[src/rtl/video_framebuffer_reader.sv]
// Avalon-MM read master: fetches one raster-order frame from the SRAM framebuffer and
// emits it as a valid/ready pixel stream tagged with start-of-frame and end-of-line.
module video_framebuffer_reader #(
  parameter int unsigned AVN_AW          = 18,
  parameter int unsigned AVN_DW          = 16,
  parameter int unsigned RGB_SIZE        = 12,
  parameter int unsigned H_DISPLAY       = 640,
  parameter int unsigned V_DISPLAY       = 480,
  parameter int unsigned BUF_SIZE        = 16,
  parameter int unsigned MAX_OUTSTANDING = 4
) (
  input  logic                  sys_clk,
  input  logic                  sys_rst,
  input  logic                  start,
  output logic                  busy,
  output logic                  frame_done,
  output logic                  err,
  output logic                  avn_read,
  output logic [AVN_AW-1:0]     avn_address,
  output logic [AVN_DW/8-1:0]   avn_byteenable,
  input  logic                  avn_waitrequest,
  input  logic [AVN_DW-1:0]     avn_readdata,
  input  logic                  avn_readdatavalid,
  output logic [RGB_SIZE-1:0]   pixel_rgb,
  output logic                  pixel_sof,
  output logic                  pixel_eol,
  output logic                  pixel_vld,
  input  logic                  pixel_rdy
);

  localparam int unsigned Total = H_DISPLAY * V_DISPLAY;
  localparam int unsigned OW    = $clog2(MAX_OUTSTANDING + 1);
  localparam int unsigned CW    = $clog2(BUF_SIZE + 1);
  localparam int unsigned PW    = $clog2(BUF_SIZE);
  localparam int unsigned IW    = $clog2(Total + 1);
  localparam int unsigned HW    = (H_DISPLAY > 1) ? $clog2(H_DISPLAY) : 1;
  localparam int unsigned VW    = (V_DISPLAY > 1) ? $clog2(V_DISPLAY) : 1;
  localparam int unsigned EW    = RGB_SIZE + 2;

  typedef enum logic [1:0] {StIdle, StIssue, StDrain} state_e;

  state_e              state_q, state_d;
  logic                read_q, read_d;
  logic [AVN_AW-1:0]   addr_q, addr_d;
  logic [IW-1:0]       issued_q, issued_d;
  logic [OW-1:0]       outst_q, outst_d;
  logic                ret_vld_q, ret_vld_d;
  logic [RGB_SIZE-1:0] ret_data_q, ret_data_d;
  logic [HW-1:0]       hc_q, hc_d;
  logic [VW-1:0]       vc_q, vc_d;
  logic [PW-1:0]       wr_ptr_q, wr_ptr_d, rd_ptr_q, rd_ptr_d;
  logic [CW-1:0]       fcnt_q, fcnt_d;
  logic                err_q, err_d;
  logic [EW-1:0]       mem_q [BUF_SIZE];
  logic [EW-1:0]       head;

  logic accept, push, pop, spurious, credit_ok;

  // outst_q also counts the return sitting in the staging register, so the bus-side
  // count of reads still in flight is outst_q - ret_vld_q.
  assign accept   = read_q & ~avn_waitrequest;
  assign push     = ret_vld_q;
  assign pop      = pixel_vld & pixel_rdy;
  assign spurious = avn_readdatavalid & (outst_q == OW'(ret_vld_q));

  generate
    if (AVN_DW > RGB_SIZE) begin : g_unused
      logic unused_rdata;
      assign unused_rdata = ^avn_readdata[AVN_DW-1:RGB_SIZE];
    end
  endgenerate

  always_comb begin
    state_d    = state_q;
    addr_d     = addr_q;
    issued_d   = issued_q;
    hc_d       = hc_q;
    vc_d       = vc_q;
    frame_done = 1'b0;
    ret_vld_d  = avn_readdatavalid & ~spurious;
    ret_data_d = avn_readdatavalid ? avn_readdata[RGB_SIZE-1:0] : ret_data_q;
    err_d      = err_q | spurious;

    if (push) begin
      if (hc_q == HW'(H_DISPLAY - 1)) begin
        hc_d = '0;
        vc_d = (vc_q == VW'(V_DISPLAY - 1)) ? '0 : vc_q + VW'(1);
      end else begin
        hc_d = hc_q + HW'(1);
      end
    end

    unique case (state_q)
      StIdle: begin
        if (start) begin
          state_d  = StIssue;
          addr_d   = '0;
          issued_d = '0;
          hc_d     = '0;
          vc_d     = '0;
        end
      end
      StIssue: begin
        if (accept) begin
          addr_d   = addr_q + AVN_AW'(1);
          issued_d = issued_q + IW'(1);
          if (issued_q == IW'(Total - 1)) state_d = StDrain;
        end
      end
      StDrain: begin
        if (outst_q == '0 && fcnt_q == CW'(1) && pop) begin
          frame_done = 1'b1;
          state_d    = StIdle;
        end
      end
      default: state_d = StIdle;
    endcase

    outst_d = outst_q;
    if (accept && !push)      outst_d = outst_q + OW'(1);
    else if (!accept && push) outst_d = outst_q - OW'(1);

    fcnt_d = fcnt_q;
    if (push && !pop)      fcnt_d = fcnt_q + CW'(1);
    else if (!push && pop) fcnt_d = fcnt_q - CW'(1);

    wr_ptr_d = push ? wr_ptr_q + PW'(1) : wr_ptr_q;
    rd_ptr_d = pop ? rd_ptr_q + PW'(1) : rd_ptr_q;

    // Credit is judged on next-state counts; a stalled request is held regardless.
    credit_ok = (32'(outst_d) + 32'(fcnt_d) < 32'(BUF_SIZE)) &&
                (32'(outst_d) < 32'(MAX_OUTSTANDING));
    if (read_q && avn_waitrequest) read_d = 1'b1;
    else read_d = (state_d == StIssue) && (32'(issued_d) < 32'(Total)) && credit_ok;
  end

  always_ff @(posedge sys_clk or posedge sys_rst) begin
    if (sys_rst) begin
      state_q    <= StIdle;
      read_q     <= 1'b0;
      addr_q     <= '0;
      issued_q   <= '0;
      outst_q    <= '0;
      ret_vld_q  <= 1'b0;
      ret_data_q <= '0;
      hc_q       <= '0;
      vc_q       <= '0;
      wr_ptr_q   <= '0;
      rd_ptr_q   <= '0;
      fcnt_q     <= '0;
      err_q      <= 1'b0;
    end else begin
      state_q    <= state_d;
      read_q     <= read_d;
      addr_q     <= addr_d;
      issued_q   <= issued_d;
      outst_q    <= outst_d;
      ret_vld_q  <= ret_vld_d;
      ret_data_q <= ret_data_d;
      hc_q       <= hc_d;
      vc_q       <= vc_d;
      wr_ptr_q   <= wr_ptr_d;
      rd_ptr_q   <= rd_ptr_d;
      fcnt_q     <= fcnt_d;
      err_q      <= err_d;
    end
  end

  always_ff @(posedge sys_clk) begin
    if (push) mem_q[wr_ptr_q] <= {(hc_q == '0) && (vc_q == '0), hc_q == HW'(H_DISPLAY - 1),
                                  ret_data_q};
  end

  assert property (@(posedge sys_clk) disable iff (sys_rst)
                   !(push && !pop && fcnt_q == CW'(BUF_SIZE)));

  assign head           = mem_q[rd_ptr_q];
  assign pixel_vld      = (fcnt_q != '0);
  assign pixel_rgb      = pixel_vld ? head[RGB_SIZE-1:0] : '0;
  assign pixel_eol      = pixel_vld & head[RGB_SIZE];
  assign pixel_sof      = pixel_vld & head[RGB_SIZE+1];
  assign busy           = (state_q != StIdle);
  assign err            = err_q;
  assign avn_read       = read_q;
  assign avn_address    = addr_q;
  assign avn_byteenable = '1;

endmodule

[config.mk]
export PLATFORM = ihp-sg13g2
export DESIGN_NAME = video_framebuffer_reader
export DESIGN_NICKNAME = d
export VERILOG_FILES = /design/src/rtl/video_framebuffer_reader.sv
export SDC_FILE = /design/constraint.sdc
export NUM_CORES = 1
export LEC_CHECK = 0
export ABC_AREA = 1
export BUFFER_PORTS_ARGS = -buffer_cell sg13g2_buf_4
export CORE_MARGIN = 17
export CORE_UTILIZATION = 25
export DETAILED_ROUTE_END_ITERATION = 8
export HOLD_SLACK_MARGIN = 0.1
export PLACE_DENSITY_LB_ADDON = 0.12
export SYNTH_ARGS = -nofsm -noshare
export SYNTH_HDL_FRONTEND = slang
export SYNTH_SLANG_ARGS = --single-unit
[constraint.sdc]
create_clock -name sys_clk -period 1.9 [get_ports sys_clk]
set_input_delay 0.285 -clock sys_clk [delete_from_list [all_inputs] [get_ports sys_clk]]
set_output_delay 0.285 -clock sys_clk [all_outputs]
set_load 0.02 [all_outputs]
---- Word-level counts from Yosys, hierarchy flattened ----
Memory sizes are Yosys's and may differ from the RTL's.
Index checks and enable logic that the tools add are counted.
storage, ports and cells
  memories ................................ 1
  bits in registers ....................... 89
  input bits .............................. 22
  memory bits (writable) .................. 224
  output and inout bits ................... 39
memories
  name   words  width  read ports  clocked after memory_dff  wr ports  RTL line  text
  mem_q  16     14     1           0                         1         54        logic [EW-1:0] mem_q [BUF_SIZE];
cells by class
  $lt $le $gt $ge ......................... 3
  bitwise gates (word level) .............. 9
  equal/unequal tests ..................... 10
  reduce and logical (&&, ||, !) cells .... 22
  add/subtract/negate cells ............... 11
  multiplexer cells ....................... 30
operator list
  operator                                            number
  two-way mux 9 bit                                   5
  two-way mux 10 bit                                  4
  two-way mux 19 bit                                  2
  one-hot mux 19 bit (2 select lines)                 1
  two-way mux 18 bit                                  2
  one-hot mux 18 bit (2 select lines)                 1
  adder 19 x 1 -> 19 bit, second input constant       1
  equality test 19 bit, second input constant         1
  < comparator 19 bit, second input constant          1
  adder 18 x 1 -> 18 bit, second input constant       1
  two-way mux 12 bit                                  1
  logical AND 1 bit                                   11
  adder 10 x 1 -> 10 bit, second input constant       1
  equality test 10 bit, second input constant         1
  zero test 10 bit                                    1
  two-way mux 5 bit                                   2
  adder 9 x 1 -> 9 bit, second input constant         1
  equality test 9 bit, second input constant          1
  zero test 9 bit                                     1
  adder 4 x 1 -> 4 bit, second input constant         2
  two-way mux 2 bit                                   4
  adder 3 x 5 -> 6 bit                                1
  AND 1 bit                                           6
  < comparator 6 x 5 -> 1 bit, second input constant  1
  21 further kinds                                    32

---- Longest topological paths before layout ----
Gate-level depths: netlist (run 1).
  depth after elaboration ................. 11
  gate-level depth with buffers ........... 16

---- Least setup slack after synthesis (run 1) ----
OpenSTA, ideal clock, no wires.
  path type ............................... register -> register
  start point ............................. register addr_q[1] (netlist: avn_address[1])
  end point ............................... register addr_q[17] (netlist: avn_address[17])
  library setup time ...................... 0.124 ns
  required time ........................... 1.776 ns
  arrival time ............................ 1.394 ns
  cell stages (with the launch flop) ...... 14
  slack ................................... 0.382 ns
  cells stage by stage .................... dfrbpq_1 nand3_1 nor2b_2 nand3_1 nor2b_2 nand3_1 nand3b_1 nor2_2 nand3_1 nor2_2 nand3_1 nor2_2 o21ai_1 a21oi_1
on the way
  cells in the longest elaborated chain, start to end .. 3
ends and longest elaborated chain
  what                                 RTL line  text
  start: declaration                   44        logic [AVN_AW-1:0] addr_q, addr_d;
  start signal: assignment             155       addr_q <= addr_d;
  adder 18 x 1 -> 18 bit               105       addr_d = addr_q + AVN_AW'(1);
  two-way mux 18 bit                   104       if (accept) begin
  one-hot mux 18 bit (2 select lines)  93        unique case (state_q)
Every way passes these cells. The select of a mux whose other input is x is not followed.
A chain may end at the register's enable or synchronous reset.

---- Worst setup path in the final report (run 1) ----
  start point ............................. register rd_ptr_q[0]
  end point ............................... output pixel_rgb[7]
on the way
  cells in the longest elaborated chain, start to end .. 2
ends and longest elaborated chain
  what                      RTL line  text
  start: declaration        51        logic [PW-1:0] wr_ptr_q, wr_ptr_d, rd_ptr_q, rd_ptr_d;
  start signal: assignment  163       rd_ptr_q <= rd_ptr_d;
  memory (16 x 14 bit)      -
  two-way mux 12 bit        179       assign pixel_rgb = pixel_vld ? head[RGB_SIZE-1:0] : '0;
  end: declaration          24        output logic [RGB_SIZE-1:0] pixel_rgb,
Every way passes these cells.

==> results by group, run 1 <==
Global routing
  • Largest net degree at the start of global routing: 9
  • GRT overflow: 0
  • First-pass GRT wire length: 91250 um
  • Initial antenna violation count: 0
  • Gr usage total: 0.06068
  • Vias in the first global route: 12.65k

Routing
  • Via count: 12.15k
  • Drt total wl: 61030 um
  • WL/cell: 28.79 um
  • Vias per std cell: 5.733
  • Detailed router's first-iteration violation count: 457
  • Drt first pass iters: 4
  • Antenna-violating nets left: 0
  • Residual DRC: 0

Critical path
  • CP Data Arrival Time: 1.47 ns
  • Worst Setup End Kind: output pin
  • Classification of the worst setup path: reg -> out
  • CP max FO: 8
  • CP startpoint kind: register
  • Critical Path RT: 1.62 ns

STA
  • Rel. slew slack: 0.8323
  • Highest Clock Rate: 570.1 MHz
  • Max-fanout violation count: 0
  • WHS: 0.1713 ns
  • Worst Skew: 0.005746 ns
  • Final Slew Violations: 0
  • Fin crit share: 0.9232
  • Worst-Margin Slew: 0.4206 ns
  • Setup violators final: 0
  • RSZ-0062 raised after global routing: yes
  • Final-report hold violation count: 0
  • Setup slack after layout: 0.1459 ns
  • Post-layout minimum cycle time: 1.754 ns

Placed design
  • RD Place Congestion: 0.4780
  • Area post-placement: 30190 um^2
  • Dpl hpwl: 45300 um
  • Pre-CTS WS: 0.1560 ns
  • Buffers on Ports: 54

Logic synthesis
  • Ys Warns: 1
  • Average size of a mapped cell: 15.94 um^2
  • Yosys top cell by area: dfrbpq_1
  • Sequential-to-total area share from yosys stat: 0.5728
  • Post-Syn Area: 26770 um^2
  • Top cell type's share of synthesized area: 0.5728
  • Synth area leaders: dfrbpq_1, nand2_1, o21ai_1
  • Synthesized instance count: 1679
  • Yosys reg bits: 313
  • Number of distinct library cells after synthesis: 34

Die
  • Horiz. Die Dim: 361.2 um
  • # rows: 86
  • Die height: 361.2 um
  • Core Region: 106300 um^2
  • Initial core utilization: 0.2519
  • DIE AREA: 130500 um^2
  • Top-level I/O count: 61
  • Tap Count: 0

Job
  • Max Cap Viol: 0

CTS
  • Root Buffer Master: buf_16
  • Cts bufs inserted: 49
  • Skew-Pair Late Insertion Delay: 0.28 ns
  • CTS clock-pin slew for the worst setup and hold paths: 0.02 ns
  • H-Tree Depth: 3
  • Clock sink total: 313
  • CTS tree: done
  • CTS Buffer Depth: 3
  • CTS hold repair buffers: 0

Final layout
  • Layout area overhead: 23.40%
  • Ant. Diodes: 0
  • Nets@finish: 2142
  • Commonest cells after routing, fill and taps aside: nand2_1, dfrbpq_1, o21ai_1, tiehi, nand3_1
  • Post-route cell area: 33030 um^2
  • Layout Utilization: 0.3108
  • Most common cell after layout, fill and taps aside: nand2_1
  • Fraction of layout cells with a size suffix above 1: 0.1118

Outcome
  • Outcome: completed

Pwr
  • Worst vdd ir: 13520 uV
  • Leakage power: 4742 nW
  • Power Density: 796.1 nW/um^2

Min path
  • Worst hold path class: in -> reg
-- Yosys cell counts, drive strengths merged --
cell    number
mux2         4
nor4         8
xnor2       10
nand3      167
nor2b       12
nand2b     113
nand4        9
buf        116
a21o         4
tiehi        1
dfrbpq     313
nand3b       4
inv         95
nor2        69
and2         6
and3         2
a221oi       4
xor2         2
a22oi       21
nor3        40
o21ai      263
nand2      350
a21oi       64
or2          2
-- cell type report --
cell class	instances	area [um^2]
Inverter	95	535.2
Clock inverter	1	5.443
Multi-Input combinational cell	1154	10130
Fill cell	7057	73230
Clock buffer	50	2268
Timing Repair Buffer	281	3108
Sequential cell	313	15340
Tie cell	226	1640
-- through the flow --
step	cells	total power [mW]	setup TNS (ns)
final	2120	26.30	0
after global routing	2120	27.74	-0.02613
after CTS	2104	26.15	0
after detailed placement	2054	19.96	0
after global placement	2054	19.90	0
after floorplan	1904	16.90	0
-- cell families after synthesis --
logic type	share of synthesized area
compound gates	0.1234
xor+xnor	0.006507
buf+inv	0.05179
flops	0.5728
mux	0.002711
other cells	0.0002711
simple gates	0.2425
-- report_power, final --
| part | switching, mW | total, mW | internal (mW) |
|---|---|---|---|
| logic | 4.11 | 7.40 | 3.29 |
| clock network | 2.07 | 5.91 | 3.83 |
| registers | 0.825 | 13.0 | 12.2 |
| total | 7.01 | 26.3 | 19.3 |
-- registers in the layout, summed over array words and instances, names as in the netlist, 2 cells and up --
name / count
avn_address: 18
fcnt_q: 5
hc_q: 10
issued_q: 19
mem_q: 224
outst_q: 3
rd_ptr_q: 4
ret_data_q: 12
state_q: 2
vc_q: 9
wr_ptr_q: 4
-- critical path: stages, from the launching register on --
cell and delay (ns):
dfrbpq_2 0.22, nand2_1 0.08, inv_2 0.06, buf_8 0.10, buf_8 0.09, buf_4 0.12, nand2_1 0.05, nand3_1 0.05
nand3_1 0.18, a21oi_2 0.13, buf_8 0.10
-- final timing paths --
path	slack, ns	cells past startpoint	start	end
max in group asynchronous	1.10	4	sys_rst	ret_data_q[9]
max	0.15	10	rd_ptr_q[0]	pixel_rgb[7]
max reg2reg	0.15	13	issued_q[1]	avn_read
min in group asynchronous	0.26	2	sys_rst	fcnt_q[2]
min reg2reg	0.28	2	mem_q[9][0]	mem_q[9][0]
min	0.17	3	avn_readdata[0]	ret_data_q[0]
-- repair_timing --
action	4_1_cts	5_1_grt
setup buffers	0	16
gates resized for setup	36	52
pin swaps	8	35
endpoints found under the setup margin	15	17
-- routing by layer --
layer | GRT usage | wire length, um | up-vias
Metal5 | 0 | 7 | -
Metal4 | 0.0008386 | 711 | 2
Metal1 | - | - | 6497
Metal2 | 0.1348 | 30400 | 5565
Metal3 | 0.1092 | 29910 | 90
No activity file was read; power rests on OpenSTA's default activity.
==> run 2: changes to the inputs <==
CORE_ASPECT_RATIO = 1.75   (was default)
==> run 2 against run 1 <==
Net effect: clock power barely moved; register-to-register slack got worse by 0.03 ns; clock-buffer cell count did not move; fmax fell by 1.7%; first-iteration DRC count rose by 25%; cell count rose by 0.28%; combinational power fell by 5.4%; non-clock buffer count rose by 6; worst setup slack got worse by 0.030 ns; critical path depth rose by 6; via count rose by 0.77%; critical endpoint is now avn_read; largest power group unchanged.
==> results by group, run 2 (synthesized netlist as in run 1, its figures left out) <==
Pwr
  • Net Sw Frac: 0.2639 (-0.002496)
  • Pint: 19.09 mW (-1.0%)
  • Power share of the clock group: 0.228 (+0.003)
  • Switching pwr: 6.845 mW (-2.3%)
  • Gate power share: 0.270 (-0.011)
  • Worst vdd ir: 8164 uV (-40%)
  • Power Density: 788.6 nW/um^2 (-0.94%)
  • Total power: 25.94 mW (-1.4%)
  • Leakage power: 4734 nW (-0.16%)
  • Sequential power share: 0.502 (+0.008)

Routing
  • Drt total wl: 60580 um (-0.74%)
  • Routed wl Metal4: 862 um (+21%)
  • WL/cell: 28.49 um (-1.0%)
  • Residual DRC: 0 (unchanged)
  • WL Metal3: 23450 um (-22%)
  • Drt first pass iters: 4 (unchanged)
  • Vias per std cell: 5.761 (+0.48%)
  • Antenna-violating nets left: 0 (unchanged)
  • Metal2 Routed Length: 36260 um (+19%)
  • Detailed router's first-iteration violation count: 573 (+25%)
  • Via count: 12.25k (+0.77%)

STA
  • Rel. slew slack: 0.8618 (+0.02956)
  • Setup slack after layout: 0.1158 ns (-0.03014 ns)
  • RSZ-0062 raised after global routing: yes
  • Max-fanout violation count: 0 (unchanged)
  • WHS: 0.1768 ns (+0.005573 ns)
  • Worst-Margin Slew: 0.3464 ns (-0.07413 ns)
  • Setup violators final: 0 (unchanged)
  • Final-report hold violation count: 0 (unchanged)
  • Worst Skew: 0.007867 ns (+0.002121 ns)
  • Fin crit share: 0.9391 (+0.01586)
  • Final Slew Violations: 0 (unchanged)
  • Post-layout minimum cycle time: 1.784 ns (+0.03014 ns)
  • Highest Clock Rate: 560.5 MHz (-1.7%)

CTS
  • Root Buffer Master: buf_16
  • CTS Buffer Depth: 3 (unchanged)
  • CTS clock-pin slew for the worst setup and hold paths: 0.03 ns (about the same)
  • Clock sink total: 313 (unchanged)
  • CTS tree: done
  • Skew-Pair Late Insertion Delay: 0.28 ns (about the same)
  • H-Tree Depth: 3 (unchanged)
  • Cts bufs inserted: 49 (unchanged)

Final layout
  • Most common cell after layout, fill and taps aside: nand2_1
  • Nets@finish: 2148 (+0.28%)
  • Layout area overhead: 22.87%
  • Fill count: 7157 (+1.4%)
  • Fraction of layout cells with a size suffix above 1: 0.1021 (-0.009723)
  • Ant. Diodes: 0 (unchanged)
  • Max reg flops: 224 (unchanged)
  • Commonest cells after routing, fill and taps aside: nand2_1, dfrbpq_1, o21ai_1, tiehi, nand3_1
  • Most flops, register: mem_q

Outcome
  • Outcome: completed

Die
  • Die height: 466.9 um (+29%)
  • Tap Count: 0 (unchanged)
  • # rows: 114 (+33%)
  • Horiz. Die Dim: 281.4 um (-22%)
  • Core Region: 106300 um^2 (about the same)
  • Top-level I/O count: 61 (unchanged)
  • DIE AREA: 131400 um^2 (+0.67%)
  • Initial core utilization: 0.2518 (about the same)

Job
  • Max Cap Viol: 0 (unchanged)

Placed design
  • Pre-CTS WS: 0.1147 ns (-0.04132 ns)
  • Dpl hpwl: 46510 um (+2.7%)
  • RD Place Congestion: 0.4959 (+3.7%)
  • Buffers on Ports: 54 (unchanged)

Min path
  • Worst hold path class: in -> reg

Global routing
  • First-pass GRT wire length: 91080 um (-0.18%)
  • Largest net degree at the start of global routing: 9 (unchanged)
  • GRT overflow: 0 (unchanged)
  • Gr usage total: 0.06098 (+0.0002990)
  • Initial antenna violation count: 0 (unchanged)
  • Vias in the first global route: 12.62k (-0.25%)

Critical path
  • Critical Path RT: 2.07 ns (+0.45 ns)
  • CP startpoint kind: register
  • CP max FO: 4 (-4)
  • Worst Setup End Kind: register
  • CP Data Arrival Time: 1.95 ns (+0.48 ns)
  • Classification of the worst setup path: reg -> reg
-- run 2: cell types whose count changed in the layout (fill, tap and decap cells not counted), moves of 2 or more --
cell / previous run / this run
buf_1: 146 / 166
buf_8: 29 / 19
buf_4: 74 / 71
dfrbpq_1: 307 / 310
dfrbpq_2: 6 / 3
buf_2: 32 / 30
inv_2: 7 / 5
inv_4: 1 / 3
nand2_1: 342 / 344
nand2_2: 8 / 6
-- run 2: metrics by stage --
step,TNS [ns],util,std cells,instance area (um^2)
2_1_floorplan,0,-,1904,28400
3_3_place_gp,0,0.2836,2065,30150
3_5_place_dp,0,0.2836,2065,30150
4_1_cts,-0.02535,0.3061,2118,32550
5_1_grt,-0.09813,0.3094,2126,32890
6_report,0,0.3094,2126,32890
-- run 2: repair_timing --
action / CTS / global route
hold buffers: 0 / 1
resized for setup: 27 / 54
endpoints found under the hold margin: 0 / 1
pin swaps: 0 / 17
setup buffers: 2 / 9
endpoints found under the setup margin: 14 / 15
-- run 2: critical path, cell delays in order (launching register included) --
cell and delay (ns):
dfrbpq_2 0.18, buf_2 0.08, nand3_1 0.16, nor3_2 0.17
nand4_1 0.22, nor3_2 0.15, nand4_1 0.11, buf_2 0.13
buf_1 0.08, nor3_2 0.09, nor2_2 0.05, nor2_2 0.07
a21oi_2 0.04, nand2_2 0.04, nand2_2 0.05, nand2_2 0.04
nand2_2 0.03
-- run 2: path summary, 6_finish.rpt --
kind,startpoint,endpoint,slack (ns),cells past startpoint
max,issued_q[0],avn_read,0.12,16
min,avn_readdata[4],ret_data_q[4],0.18,3
max reg2reg,issued_q[0],avn_read,0.12,16
min reg2reg,mem_q[9][6],mem_q[9][6],0.28,2
max in group asynchronous,sys_rst,rd_ptr_q[3],1.05,4
min in group asynchronous,sys_rst,state_q[1],0.28,2
-- run 2: layout make-up --
cell class	instances	area, um^2	share of cell area
clock buffers	50	2268	0.06896
clock inverters	1	5.443	0.0001655
inverters	95	542.5	0.01649
multi-input cells	1154	10120	0.3078
flip-flops and latches	313	15340	0.4664
tie cells	226	1640	0.04987
repair buffers	287	2972	0.09036
-- run 2: metal layers --
layer	track usage	part of all wire	up-vias
Metal1	-	-	6509
Metal3	0.08477	0.39	130
Metal4	0.0004930	0.014	0
Metal5	0	0	-
Metal2	0.1682	0.60	5608
-- run 2: power by group through the flow --
stage / Combinational [mW] / Sequential, mW / Clock, mW
detailed placement: 6.64 / 13.1 / 0
floorplan: 4.04 / 12.9 / 0
CTS: 6.80 / 13.0 / 6.04
global route: 7.90 / 13.2 / 6.27
finish: 7.00 / 13.0 / 5.91
global placement: 6.61 / 13.1 / 0
==> run 3: changes to the inputs <==
CORE_ASPECT_RATIO = 2   (was 1.75)
CORE_MARGIN = default   (was 17)
==> run 3 against run 2 <==
Net effect: total power is essentially flat; non-clock buffer count grew 9; utilization grew 0.064 points; sequential power is essentially flat; critical endpoint unchanged; largest power group unchanged.
==> results by group, run 3 (synthesized netlist as in run 1, its figures left out) <==
Outcome
  • Outcome: completed

Placed design
  • Dpl hpwl: 47710 um (+2.6%)
  • Area post-placement: 30110 um^2 (-0.16%)
  • Buffers on Ports: 54 (unchanged)
  • RD Place Congestion: 0.4913 (-0.93%)

Routing
  • Vias per std cell: 5.739 (-0.38%)
  • Via count: 12.25k (+0.041%)
  • Residual DRC: 0 (unchanged)
  • Drt first pass iters: 6 (+2)
  • Drt total wl: 62490 um (+3.2%)
  • WL/cell: 29.27 um (+2.7%)
  • Detailed router's first-iteration violation count: 473 (-17%)
  • Antenna-violating nets left: 0 (unchanged)

Final layout
  • Layout Utilization: 0.3100 (+0.0006370)
  • Post-route cell area: 33010 um^2 (+0.35%)
  • Nets@finish: 2157 (+0.42%)
  • Fraction of layout cells with a size suffix above 1: 0.1073 (+0.005190)
  • Most flops, register: mem_q
  • Max reg flops: 224 (unchanged)
  • Most common cell after layout, fill and taps aside: nand2_1
  • Commonest cells after routing, fill and taps aside: nand2_1, dfrbpq_1, o21ai_1, tiehi, nand3_1
  • Ant. Diodes: 0 (unchanged)
  • Layout area overhead: 23.30%

STA
  • Rel. slew slack: 0.7981 (-0.06374)
  • RSZ-0062 raised after global routing: yes
  • WHS: 0.1789 ns (+0.002103 ns)
  • Worst-Margin Slew: 0.5063 ns (+0.1598 ns)
  • Highest Clock Rate: 561.3 MHz (+0.16%)
  • Max-fanout violation count: 0 (unchanged)
  • Final-report hold violation count: 0 (unchanged)
  • Post-layout minimum cycle time: 1.781 ns (-0.002775 ns)
  • Worst Skew: 0.01219 ns (+0.004327 ns)
  • Setup violators final: 0 (unchanged)
  • Final Slew Violations: 0 (unchanged)
  • Fin Setup TNS: 0 ns (unchanged)
  • Fin crit share: 0.9376 (-0.001461)

Critical path
  • Crit path buf inv count: 1 (-2)
  • Critical Path RT: 2.06 ns (about the same)
  • CP startpoint kind: register
  • CP dominant cell by count: nand2_2
  • R2R setup slack: 0.12 ns (about the same)
  • Critical path's largest stage delay: 0.23 ns (about the same)
  • Top delay family on crit path: simple AND/OR/NAND/NOR gates
  • Critical Path, Cell by Cell: nand2_2 -> nor3_2 -> nand4_1 -> nor3_2 -> nand4_1 -> buf_2 -> nor3_2 -> nand4_1 -> nor2_1 -> nand2b_2 -> nand2_2 -> nand2_2 -> nand2_2
  • Classification of the worst setup path: reg -> reg
  • Worst Setup End Kind: register
  • Critical path's slowest cell: nand4_1
  • CP max FO: 4 (unchanged)
  • CP Data Arrival Time: 1.94 ns (about the same)

CTS
  • Skew-Pair Late Insertion Delay: 0.28 ns (about the same)
  • CTS Buffer Depth: 3 (unchanged)
  • H-Tree Depth: 3 (unchanged)
  • Root Buffer Master: buf_16
  • Cts bufs inserted: 49 (unchanged)
  • CTS clock-pin slew for the worst setup and hold paths: 0.02 ns (about the same)
  • CTS tree: done
  • Clock sink total: 313 (unchanged)

Die
  • Horiz. Die Dim: 266.4 um (-5.3%)
  • Tap Count: 0 (unchanged)
  • Top-level I/O count: 61 (unchanged)
  • # rows: 122 (+7.0%)
  • Core Region: 106500 um^2 (+0.15%)
  • Die height: 497.8 um (+6.6%)
  • Initial core utilization: 0.2514 (-0.0003690)
  • DIE AREA: 132600 um^2 (+0.94%)

Pwr
  • Power Density: 785.7 nW/um^2 (-0.37%)
  • Total power: 25.93 mW (about the same)
  • Sequential power share: 0.502 (about the same)
  • Net Sw Frac: 0.2658 (+0.001910)
  • Power share of the clock group: 0.228 (about the same)
  • Switching pwr: 6.893 mW (+0.71%)
  • Leakage power: 4741 nW (+0.16%)
  • Pint: 19.03 mW (-0.28%)
  • Gate power share: 0.270 (about the same)
  • Worst vdd ir: 41450 uV (+410%)

Global routing
  • Vias in the first global route: 12.54k (-0.63%)
  • First-pass GRT wire length: 92920 um (+2.0%)
  • Largest net degree at the start of global routing: 9 (unchanged)
  • GRT overflow: 0 (unchanged)
  • Initial antenna violation count: 0 (unchanged)
  • Gr usage total: 0.06220 (+0.001222)

Job
  • Max Cap Viol: 0 (unchanged)

Min path
  • Worst hold path class: in -> reg
[run 3: cell types whose count changed in the layout (fill, tap and decap cells not counted), sizes merged]
cell / before / now
dlygate4sd3: 1 / 8
buf: 336 / 338
[run 3: power groups by stage]
stage / clock network, mW / registers, mW / logic [mW]
floorplan: 0 / 12.9 / 4.04
global placement: 0 / 13.1 / 6.64
detailed placement: 0 / 13.1 / 6.67
CTS: 6.03 / 13.0 / 6.86
global route: 6.27 / 13.2 / 7.90
finish: 5.92 / 13.0 / 7.00
[run 3: through the flow]
| step | cells | setup WS (ns) |
|---|---|---|
| 2_1_floorplan | 1904 | 0.3824 |
| 3_3_place_gp | 2055 | 0.1234 |
| 3_5_place_dp | 2055 | 0.1382 |
| 4_1_cts | 2112 | -0.01231 |
| 5_1_grt | 2135 | -0.01962 |
| 6_report | 2135 | 0.1185 |
[run 3: final cells by class]
type	count	area [um^2]
repair buffers	296	3066
flip-flops and latches	313	15340
fillers	7129	73470
clock buffers	50	2268
multi-input cells	1154	10140
tie cells	226	1640
clock inverters	1	5.443
inverters	95	544.3
[run 3: worst min-delay path, stage by stage]
cell	delay, ns
buf_4	0.06
nand2_1	0.04
o21ai_1	0.04
[run 3: per-layer routing]
metal / vias up / GRT usage / wire, um
Metal1: 6528 / - / -
Metal4: 0 / 0.0006912 / 1288
Metal3: 118 / 0.08645 / 23440
Metal5: - / 0 / 0
Metal2: 5606 / 0.1685 / 37760
[run 3: path summary, 6_finish.rpt]
kind	end	cells past startpoint	startpoint
worst min-delay path	ret_data_q[2]	3	avn_readdata[2]
worst max-delay path	avn_read	13	issued_q[0]
max in group asynchronous	issued_q[9]	4	sys_rst
worst max register to register	avn_read	13	issued_q[0]
min in group asynchronous	hc_q[3]	2	sys_rst
worst min register to register	mem_q[9][6]	2	mem_q[9][6]
[run 3: timing repair]
| item | in CTS | in global routing |
|---|---|---|
| setup endpoints to repair | 14 | 17 |
| setup buffers | 0 | 21 |
| hold buffers | 6 | 2 |
| resized for setup | 36 | 43 |
| endpoints found under the hold margin | 6 | 2 |
| pin swaps | 1 | 25 |
